<file path="src/rtl/channel_deinterleave_4.sv">
// channel_deinterleave_4: regroups a serial c0..c3 channel stream into aligned 4-channel pixels
// with a valid/ready handshake on both sides and a frame-last flag.
module channel_deinterleave_4 #(
  parameter int IMG_Width  = 3,
  parameter int IMG_Height = 3,
  parameter int Datawidth  = 32
) (
  input  logic                 clk,
  input  logic                 rst,
  input  logic [Datawidth-1:0] In,
  input  logic                 valid_in,
  output logic                 ready_in,
  output logic [Datawidth-1:0] Out_0,
  output logic [Datawidth-1:0] Out_1,
  output logic [Datawidth-1:0] Out_2,
  output logic [Datawidth-1:0] Out_3,
  output logic                 valid_out,
  input  logic                 out_ready,
  output logic                 frame_last
);
  localparam int PIX = IMG_Width * IMG_Height;
  localparam int CW  = (PIX > 1) ? $clog2(PIX) : 1;
  typedef enum logic {FILL, FULL} state_t;
  state_t               state_q;
  logic [1:0]           lane_q;
  logic [CW-1:0]        pix_cnt_q;
  logic [Datawidth-1:0] s0_q, s1_q, s2_q;
  assign ready_in = (state_q == FILL) & rst;
  always_ff @(posedge clk) begin
    if (!rst) begin
      state_q    <= FILL;
      lane_q     <= '0;
      pix_cnt_q  <= '0;
      s0_q       <= '0;
      s1_q       <= '0;
      s2_q       <= '0;
      Out_0      <= '0;
      Out_1      <= '0;
      Out_2      <= '0;
      Out_3      <= '0;
      valid_out  <= 1'b0;
      frame_last <= 1'b0;
    end else if (state_q == FILL) begin
      if (valid_in) begin
        lane_q <= lane_q + 2'd1;
        if (lane_q == 2'd0) s0_q <= In;
        if (lane_q == 2'd1) s1_q <= In;
        if (lane_q == 2'd2) s2_q <= In;
        if (lane_q == 2'd3) begin
          Out_0      <= s0_q;
          Out_1      <= s1_q;
          Out_2      <= s2_q;
          Out_3      <= In;
          valid_out  <= 1'b1;
          frame_last <= (pix_cnt_q == CW'(PIX - 1));
          state_q    <= FULL;
        end
      end
    end else if (out_ready) begin
      // frame_last already encodes "pix_cnt is the final pixel", so it drives the wrap
      valid_out  <= 1'b0;
      frame_last <= 1'b0;
      state_q    <= FILL;
      pix_cnt_q  <= frame_last ? '0 : pix_cnt_q + 1'b1;
    end
  end
endmodule

</file>
<file path="config.mk">
export PLATFORM = ihp-sg13g2
export DESIGN_NAME = channel_deinterleave_4
export DESIGN_NICKNAME = d
export VERILOG_FILES = /design/src/rtl/channel_deinterleave_4.sv
export SDC_FILE = /design/constraint.sdc
export NUM_CORES = 1
export LEC_CHECK = 0
export BUFFER_PORTS_ARGS = -buffer_cell sg13g2_buf_2
export CORE_MARGIN = 25
export CORE_UTILIZATION = 60
export DETAILED_ROUTE_END_ITERATION = 8
export GPL_TIMING_DRIVEN = 0
export PLACE_DENSITY = 0.86
export SLEW_MARGIN = 20
export SYNTH_ARGS = -nofsm -noshare
export SYNTH_HDL_FRONTEND = slang
export SYNTH_SLANG_ARGS = --single-unit
</file>
<file path="constraint.sdc">
create_clock -name clk -period 1.55 [get_ports clk]
set_input_delay 0.31 -clock clk [delete_from_list [all_inputs] [get_ports clk]]
set_output_delay 0.31 -clock clk [all_outputs]
set_load 0.02 [all_outputs]
</file>
## Word-level counts from Yosys, hierarchy flattened

Index checks and enable logic that the tools add are counted.

- Output and inout bits: 131
- Register bits after elaboration: 233
- Logic and storage cells: 43

- Bitwise gates (word level): 2
- Multiplexer cells: 12
- Reduce and logical (&&, ||, !) cells: 10
- Add/subtract/negate cells: 2
- Equality and inequality tests: 5

Operators by type and width:

| kind | count |
|---|---|
| AND reduction 3 bit | 5 |
| two-way mux 1 bit | 11 |
| adder 4 x 1 -> 4 bit (second input constant) | 1 |
| equality test 2 bit (second input constant) | 2 |
| equality test 4 bit (second input constant) | 1 |
| two-way mux 4 bit | 1 |
| AND reduction 2 bit | 2 |
| nonzero test 2 bit | 2 |
| adder 2 x 1 -> 2 bit (second input constant) | 1 |
| equality test 2 x 1 -> 1 bit (second input constant) | 1 |
| zero test 2 bit | 1 |
| != test 2 bit (second input constant) | 1 |
| bitwise AND 1 bit | 1 |
| NOT 1 bit | 1 |

## Depth between registers and ports, before layout

Gate-level depths: netlist (run 1).

- Word-level depth: 4
- Mapped depth: 8
- Gate-level depth less buffers: 4

## Worst setup path before layout (run 1)

No wires, ideal clock.

- Path kind: input port to flip-flop
- Start point: input port valid_in
- End point: register Out_1[17]
- Data required time: 1424 ps
- Library setup time: 126 ps
- Data arrival time: 895 ps
- Path slack: 529 ps
- Path buffers: 4
- Stages: 8
- Path through: nand3b_1 buf_4 nor2_2 buf_8 buf_8 buf_8 nand2_1 a21oi_1

- Word-level cells in the longest chain between the ends: 1

Ends and longest elaborated chain:

| item | RTL line | RTL |
|---|---|---|
| start: declaration | 11 | `input logic valid_in,` |
| AND reduction 3 bit (no source line) | n/a |  |
| end signal: assignment | 51 | `Out_1 <= s1_q;` |
| end: declaration | 14 | `output logic [Datawidth-1:0] Out_1,` |

No other way between the ends.
A chain may end at the register's enable or synchronous reset.

## Final worst setup path (run 1)

- Start point: register state_q
- End point: register Out_0[27]

- Word-level cells in the longest chain between the ends: 2

Ends and longest elaborated chain:

| item | RTL line | RTL |
|---|---|---|
| start: declaration | 24 | `state_t state_q;` |
| start signal: assignment | 31 | `state_q <= FILL;` |
| start signal: assignment | 56 | `state_q <= FULL;` |
| start signal: assignment | 63 | `state_q <= FILL;` |
| NOT 1 bit (no source line) | n/a |  |
| AND reduction 3 bit (no source line) | n/a |  |
| end signal: assignment | 50 | `Out_0 <= s0_q;` |
| end: declaration | 13 | `output logic [Datawidth-1:0] Out_0,` |

No other way between the ends.

==> results of run 1 <==
Yosys cell counts (all sizes together):
library cell    n  share of area
dfrbpq        233           0.61
nand2         228          0.089
a21oi         197          0.096
o21ai         193          0.094
buf           100          0.060
nand2b         33          0.016
nand3          33          0.016
nor2           11         0.0047
inv             6         0.0020
nor3            3         0.0015
nor4            3         0.0018
a221oi          2         0.0016
nand3b          2         0.0014
nor2b           2        0.00097
or3             1        0.00068
tiehi           1        0.00039
xnor2           1        0.00078
xor2            1        0.00078
cell type report:
type / instances / area (sq um)
Sequential cell: 233 / 11400
Fill cell: 1179 / 6240
Multi-Input combinational cell: 710 / 6060
Timing Repair Buffer: 262 / 2280
Clock buffer: 42 / 1710
Tie cell: 233 / 1690
Buffer: 100 / 1110
Inverter: 6 / 38.1
Clock inverter: 1 / 5.44
flip-flops by register name (all words and copies together), names as in the netlist:
| register | count |
|---|---|
| frame_last | 1 |
| Out_2 | 32 |
| valid_out | 1 |
| state_q | 1 |
| s1_q | 32 |
| s2_q | 32 |
| Out_0 | 32 |
| pix_cnt_q | 4 |
| lane_q | 2 |
| s0_q | 32 |
| Out_1 | 32 |
| Out_3 | 32 |
how the worst max path moves through the flow:
stage	start	end	slack, ns
after floorplan	valid_in	Out_1[17]	0.53
after global placement	valid_in	Out_2[2]	0.26
after detailed placement	valid_in	Out_2[1]	-0.60
after CTS	state_q	Out_3[12]	0.001
after global routing	state_q	Out_2[1]	0.02
final	state_q	Out_0[27]	0.12
logic make-up after synthesis:
| kind of cell | after synthesis |
|---|---|
| other | 1 |
| xor gates and xnor gates | 2 |
| and+or+nand+nor | 316 |
| AOI/OAI and AO/OA | 392 |
| buffers and inverters | 106 |
| DFF | 233 |
worst reg2reg max path, delay by kind of cell (launching register included):
family | cells | stage delay, ns
buffers and inverters | 6 | 0.78
AOI/OAI and AO/OA | 2 | 0.22
DFF | 1 | 0.21
and+or+nand+nor | 1 | 0.09
placed cells by master, fill, tap and decap left out, types with 9 or more instances in the layout:
master,netlist,layout
dfrbpq_1,233,231
a21oi_1,197,197
nand2_1,228,227
buf_2,24,205
nand3_1,33,33
o21ai_1,193,193
buf_8,19,29
nand2b_1,33,33
buf_16,0,33
buf_1,53,129
tiehi,1,233
nor2_1,9,9
power by group:
group / switching (mW) / total, mW / internal (mW)
clock: 1.77 / 5.29 / 3.51
sequential: 0.0534 / 8.39 / 8.33
combinational: 0.549 / 0.777 / 0.228
repair_timing:
action / 4_1_cts / 5_1_grt
resized for setup: 13 / 17
endpoints found under the setup margin: 121 / 132
hold buffers: 0 / 0
setup buffers: 0 / 0
pin swaps: 0 / 1
metal layers:
| layer | vias to the layer above | share of wire | global-route usage |
|---|---|---|---|
| Metal1 | 4605 | - | - |
| Metal4 | 2 | 0.061 | 0.00171 |
| Metal5 | - | 0.0010 | 0 |
| Metal2 | 4466 | 0.52 | 0.324 |
| Metal3 | 449 | 0.42 | 0.181 |
per-stage QoR:
stage	total power [mW]	util	hold slack [ns]	setup WS, ns	cells
final	14.5	0.796	0.221	0.118	1587
after global routing	14.7	0.796	0.207	0.0155	1587
after CTS	14.4	0.794	0.205	0.00108	1587
after detailed placement	9.17	0.737	0.280	-0.600	1544
after global placement	9.08	0.714	0.276	0.256	1448
after floorplan	8.85	-	0.266	0.529	1282
==> summary.txt, run 1 <==
Outcome
  – Outcome: complete, no violations

Synth
  – Post-synthesis mux area share: 0
  – Netlist cell types: 23
  – Compound-Gate Fraction of Synth Area: 0.192
  – Post-Syn Area per Cell: roughly 18 sq um
  – Total number of yosys warnings: 1
  – #FFs+latches synth: ~230
  – Sequential area share after synthesis: 0.613
  – Post-synthesis xor/xnor area fraction: 0.00156
  – Simple-gate portion of the synthesized area: 0.132
  – Post-Synthesis Cells: 1050
  – Mapped Area: 18600 sq um
  – Main combinational cell family by area after synthesis: compound AO/OA/AOI/OAI gates

Hold path
  – Hold depth: 3
  – Hold EP: Out_3[31]
  – Min-Delay Path Class: input pin to register
  – Hold_sp: In[31]

Finish
  – Nets: between 1500 and 2000
  – Finished Cell Area: between 20000 and 25000 sq um
  – Ant diodes: 0
  – Fraction of layout cells with a size suffix above 1: 0.178
  – Area Overhead vs Synth: 30.5%

Worst setup path
  – WP buf/inv: 6
  – Worst Path Arrival: about 1.6 ns
  – Slowest stage delay, CP: roughly 0.21 ns
  – CP Depth: 9
  – Critical Path End Type: register
  – Delay-heaviest family, CP: buffers and inverters
  – WS Path Type: register to register
  – Worst path required time: approximately 1.7 ns
  – R2R Path End: Out_0[27]
  – Worst reg-to-reg path cell count: 9
  – Crit Path Max Fanout: 8
  – Internal reg-to-reg setup slack: 0.12 ns
  – Crit start category: register
  – Cell Chain, Critical Path: nand3b_1, buf_4, buf_4, buf_4, buf_4, buf_2, buf_2, o21ai_1, a21oi_1
  – Crit path top cell by count: buf_4
  – Crit-path slowest cell: dfrbpq_2
  – Worst r2r src: state_q

Global routing
  – GR Util All Layers: 0.123
  – Largest net degree at the start of global routing: 9
  – Number of global-route vias before repair: around 9400
  – Initial antenna violation count: 0
  – Total gr overflow: 0
  – First-pass GRT wire length: 71000 microns

STA
  – Final setup fails: 0
  – Setup Skew: around 0.0072 ns
  – Setup_tns: 0 ns
  – Max Clock Freq: 698 MHz
  – Fin crit share: 0.924
  – Max-fanout violation count: 0
  – RSZ-0062 raised after global routing: no
  – Actual slew at the worst max-slew pin: ~0.23 ns
  – Slew Viols, Final: 0
  – Hold Fails Final Rpt: 0
  – Final min period: roughly 1.4 ns
  – Rel. slew slack: 0.907

Clock tree
  – CTS tree: built
  – CTS root buf: buf_8
  – Clk pin slew, worst setup/hold paths: ~0.03 ns
  – H-Tree Depth: 3
  – Clk sink count: roughly 230
  – Clk Latency, worst-skew pair: roughly 0.29 ns
  – Clock Tree Buf Depth: 3
  – TritonCTS buffer count: 39

Placement
  – GPL Wtd Cong: ~0.55
  – Dpl hpwl: around 37000 microns
  – Buffers on Ports: approximately 170
  – Placed cell areas: between 20000 and 25000 sq um

Floorplan
  – FP Rows: 46
  – Boundary Pins: ~170
  – Core footprint: between 30000 and 40000 sq um
  – Die area: about 50000 sq um
  – Tapcell count: 0
  – Die W: 226 microns
  – Initial Utilization: 0.610
  – Die Height: ~230 microns

Drt
  – Via density per instance: 6.00
  – Post-Route WL: 48200 microns
  – DRT Pass-1 Iters: 5
  – DRC viols: 0
  – Routed WL per cell: slightly above 30 microns
  – Metal2 Routed Length: between 20000 and 30000 microns
  – Via count: between 9000 and 10000
  – 1st-iter DRT viols: between 700 and 800
  – Final ANT Viol Nets: 0
  – Routed Metal3 length: 20100 microns
  – Routed length on Metal4: between 2000 and 3000 microns

Pwr
  – Lkg Pwr: roughly 570 nW
  – Worst IR Drop VDD: roughly 20 mV
  – Pwr Density: 595 nW/um^2

Job
  – Total of max-cap violations: 0
No activity file was read; power rests on OpenSTA's default activity.
==> run 2, diff against run 1 <==
Settings changed: ABC_AREA set to 1, PLACE_DENSITY 0.86 to 0.85.
==> run 2 against run 1 <==
Clock power about the same. Clock skew is 0.0051 ns higher. Synthesized area increased by 13%. Hold slack improved by 0.0052 ns. Utilization decreased by 2.9 points. Cell area grew 9.1%. Critical path depth down 1. Fmax shrank 3.1%. Largest power group unchanged.
==> summary.txt, run 2 <==
Clock tree
  – Clk pin slew, worst setup/hold paths: 0.03 ns (about the same)
  – Clock Tree Buf Depth: 3 (unchanged)
  – H-Tree Depth: 3 (unchanged)
  – Setup repair bufs after CTS: 0 (unchanged)
  – CTS tree: built
  – CTS root buf: buf_8
  – Clk Latency, worst-skew pair: 0.29 ns (about the same)
  – TritonCTS buffer count: 39 (unchanged)
  – Clk sink count: 233 (unchanged)
  – Hold buffers post-CTS: 0 (unchanged)

Synth
  – Sequential area share after synthesis: 0.542 (-0.0711)
  – Area share of the largest cell type after synthesis: 0.542 (-0.0711)
  – Post-Synthesis Cells: 1327 (+26%)
  – Prevailing post-synth register cell: dfrbpq_1
  – Top cells by count, synth: nor2_1 (372), dfrbpq_1 (233), nand2_1 (195)
  – Post-Syn Area per Cell: 15.9 sq um (-10%)
  – Cell type with the largest total area after synthesis: dfrbpq_1
  – Netlist cell types: 22 (-4.3%)
  – Total number of yosys warnings: 1 (unchanged)
  – Most instantiated library cell after synthesis: nor2_1
  – #FFs+latches synth: 233 (unchanged)
  – Mapped Area: 21100 sq um (+13%)
  – Synth top area cells: dfrbpq_1 (54%), nor2_1 (13%), nand2_2 (7.1%), nand2_1 (6.7%), nor2_2 (4.7%)

STA
  – Actual slew at the worst max-slew pin: 0.407 ns (+0.175 ns)
  – Max-fanout violation count: 0 (unchanged)
  – Final setup fails: 0 (unchanged)
  – Fin crit share: 0.953 (+0.0293)
  – Max Clock Freq: 677 MHz (-3.1%)
  – Final min period: 1.48 ns (+0.0453 ns)
  – Setup Skew: 0.0123 ns (+0.00508 ns)
  – RSZ-0062 raised after global routing: no
  – Hold Fails Final Rpt: 0 (unchanged)
  – Rel. slew slack: 0.838 (-0.0697)
  – Post-route setup slack: 0.0728 ns (-0.0453 ns)
  – Setup_tns: 0 ns (unchanged)
  – Slew Viols, Final: 0 (unchanged)

Placement
  – GPL Wtd Cong: 0.539 (-1.4%)
  – Buffers on Ports: 165 (-0.60%)
  – Placed Instances: 1796 (+16%)
  – Dpl hpwl: 35900 microns (-2.1%)
  – Worst slack, placed: -0.604 ns (-0.00405 ns)
  – Placed cell areas: 24800 sq um (+10%)

Drt
  – Via count: 9269 (-2.7%)
  – Post-Route WL: 44700 microns (-7.2%)
  – Routed WL per cell: 24.3 microns (-20%)
  – Via density per instance: 5.04 (-16%)
  – Routed Metal3 length: 18500 microns (-7.9%)
  – DRC viols: 0 (unchanged)
  – Routed length on Metal4: 2120 microns (-28%)
  – Final ANT Viol Nets: 0 (unchanged)
  – Metal2 Routed Length: 24000 microns (-4.2%)
  – 1st-iter DRT viols: 526 (-33%)
  – DRT Pass-1 Iters: 5 (unchanged)

Finish
  – Fraction of layout cells with a size suffix above 1: 0.281 (+0.103)
  – Finished Cell Area: 26500 sq um (+9.1%)
  – Nets: 1873 (+16%)
  – Fin cells: 1839 (+16%)
  – Ant diodes: 0 (unchanged)
  – Final Core Density: 0.767 (-0.0286)
  – Register area: 11400 sq um (about the same)
  – Most frequent cells in the layout: nor2_1 (372), dfrbpq_1 (233), tiehi (233)
  – Fillcell total: 1480 (+26%)
  – Area Overhead vs Synth: 26.0%
  – Most common cell after layout, fill and taps aside: nor2_1
  – Area of the multi-input gates: 7360 sq um (+21%)

Global routing
  – Number of global-route vias before repair: 9478 (+0.71%)
  – Total gr overflow: 0 (unchanged)
  – GR Util All Layers: 0.106 (-0.0170)
  – Largest net degree at the start of global routing: 9 (unchanged)
  – First-pass GRT wire length: 67400 microns (-5.1%)
  – Initial antenna violation count: 0 (unchanged)

Worst setup path
  – Crit Path Max Fanout: 8 (unchanged)
  – Critical Path End Type: output pin
  – WS Path Type: input pin to output pin
  – Crit start category: input pin
  – Worst r2r src: state_q
  – Worst Path Arrival: 1.17 ns (-0.42 ns)
  – Worst path required time: 1.24 ns (-0.47 ns)
  – Crit path launch: rst

Pwr
  – Lkg Pwr: 696 nW (+22%)
  – Worst IR Drop VDD: 13.5 mV (-33%)
  – Pwr Density: 553 nW/um^2 (-7.0%)

Floorplan
  – Die area: 56300 sq um (+10%)
  – Core footprint: 34600 sq um (+13%)
  – Initial Utilization: 0.609 (about the same)
  – Tapcell count: 0 (unchanged)
  – FP Rows: 49 (+6.5%)
  – Die W: 237 microns (+4.9%)
  – Die Height: 237 microns (+4.9%)
  – Boundary Pins: 167 (unchanged)

Hold path
  – Hold_sp: In[26]
  – Min-Delay Path Class: input pin to register

Outcome
  – Outcome: complete, no violations

Job
  – Total of max-cap violations: 0 (unchanged)
-- run 2: cells by family after synthesis --
family | Yosys count | synth area share
other | 1 | 0.000345
AOI/OAI and AO/OA | 5 | 0.00293
DFF | 233 | 0.542
buffers and inverters | 216 | 0.108
and+or+nand+nor | 872 | 0.347
-- run 2: layout make-up --
| type | instances | share of cell area |
|---|---|---|
| Buffer | 77 | 0.0566 |
| Clock buffer | 42 | 0.0644 |
| Clock inverter | 1 | 0.000205 |
| Inverter | 139 | 0.0295 |
| Multi-Input combinational cell | 877 | 0.277 |
| Sequential cell | 233 | 0.430 |
| Tie cell | 233 | 0.0637 |
| Timing Repair Buffer | 237 | 0.0778 |
-- run 2: final timing paths --
| path | end | slack, ns | cells past startpoint |
|---|---|---|---|
| hold / removal | s2_q[26] | 0.23 | 3 |
| setup reg to reg | Out_0[16] | 0.11 | 10 |
| setup / recovery | ready_in | 0.07 | 8 |
| hold reg to reg | s2_q[13] | 0.30 | 2 |
-- run 2: repair_timing --
| item | CTS | global route |
|---|---|---|
| gates resized for setup | 14 | 5 |
| setup endpoints to repair | 89 | 40 |
| gates cloned | 0 | 0 |
-- run 2: through the flow --
step / hold WS (ns) / power (mW)
6_report: 0.226 / 14.7
3_3_place_gp: 0.294 / 9.36
4_1_cts: 0.207 / 14.7
3_5_place_dp: 0.296 / 9.43
2_1_floorplan: 0.285 / 9.13
5_1_grt: 0.189 / 15.1
-- run 2: per-layer routing --
| metal | up-vias | share of wire | global-route usage |
|---|---|---|---|
| Metal2 | 4087 | 0.54 | 0.274 |
| Metal4 | 4 | 0.047 | 0.00305 |
| Metal5 | - | 0.0010 | 0 |
| Metal1 | 4913 | - | - |
| Metal3 | 265 | 0.41 | 0.159 |
-- run 2: worst max-delay path, stage by stage --
cell and delay, ns:
buf_2 0.06, buf_4 0.09, buf_2 0.15, inv_4 0.08, buf_2 0.13, buf_2 0.15
nor2_1 0.07, buf_2 0.12
-- run 2: power by group --
part,internal [mW],switching (mW)
Sequential,8.43,0.0723
Combinational,0.318,0.572
Clock,3.51,1.77
Total,12.3,2.41
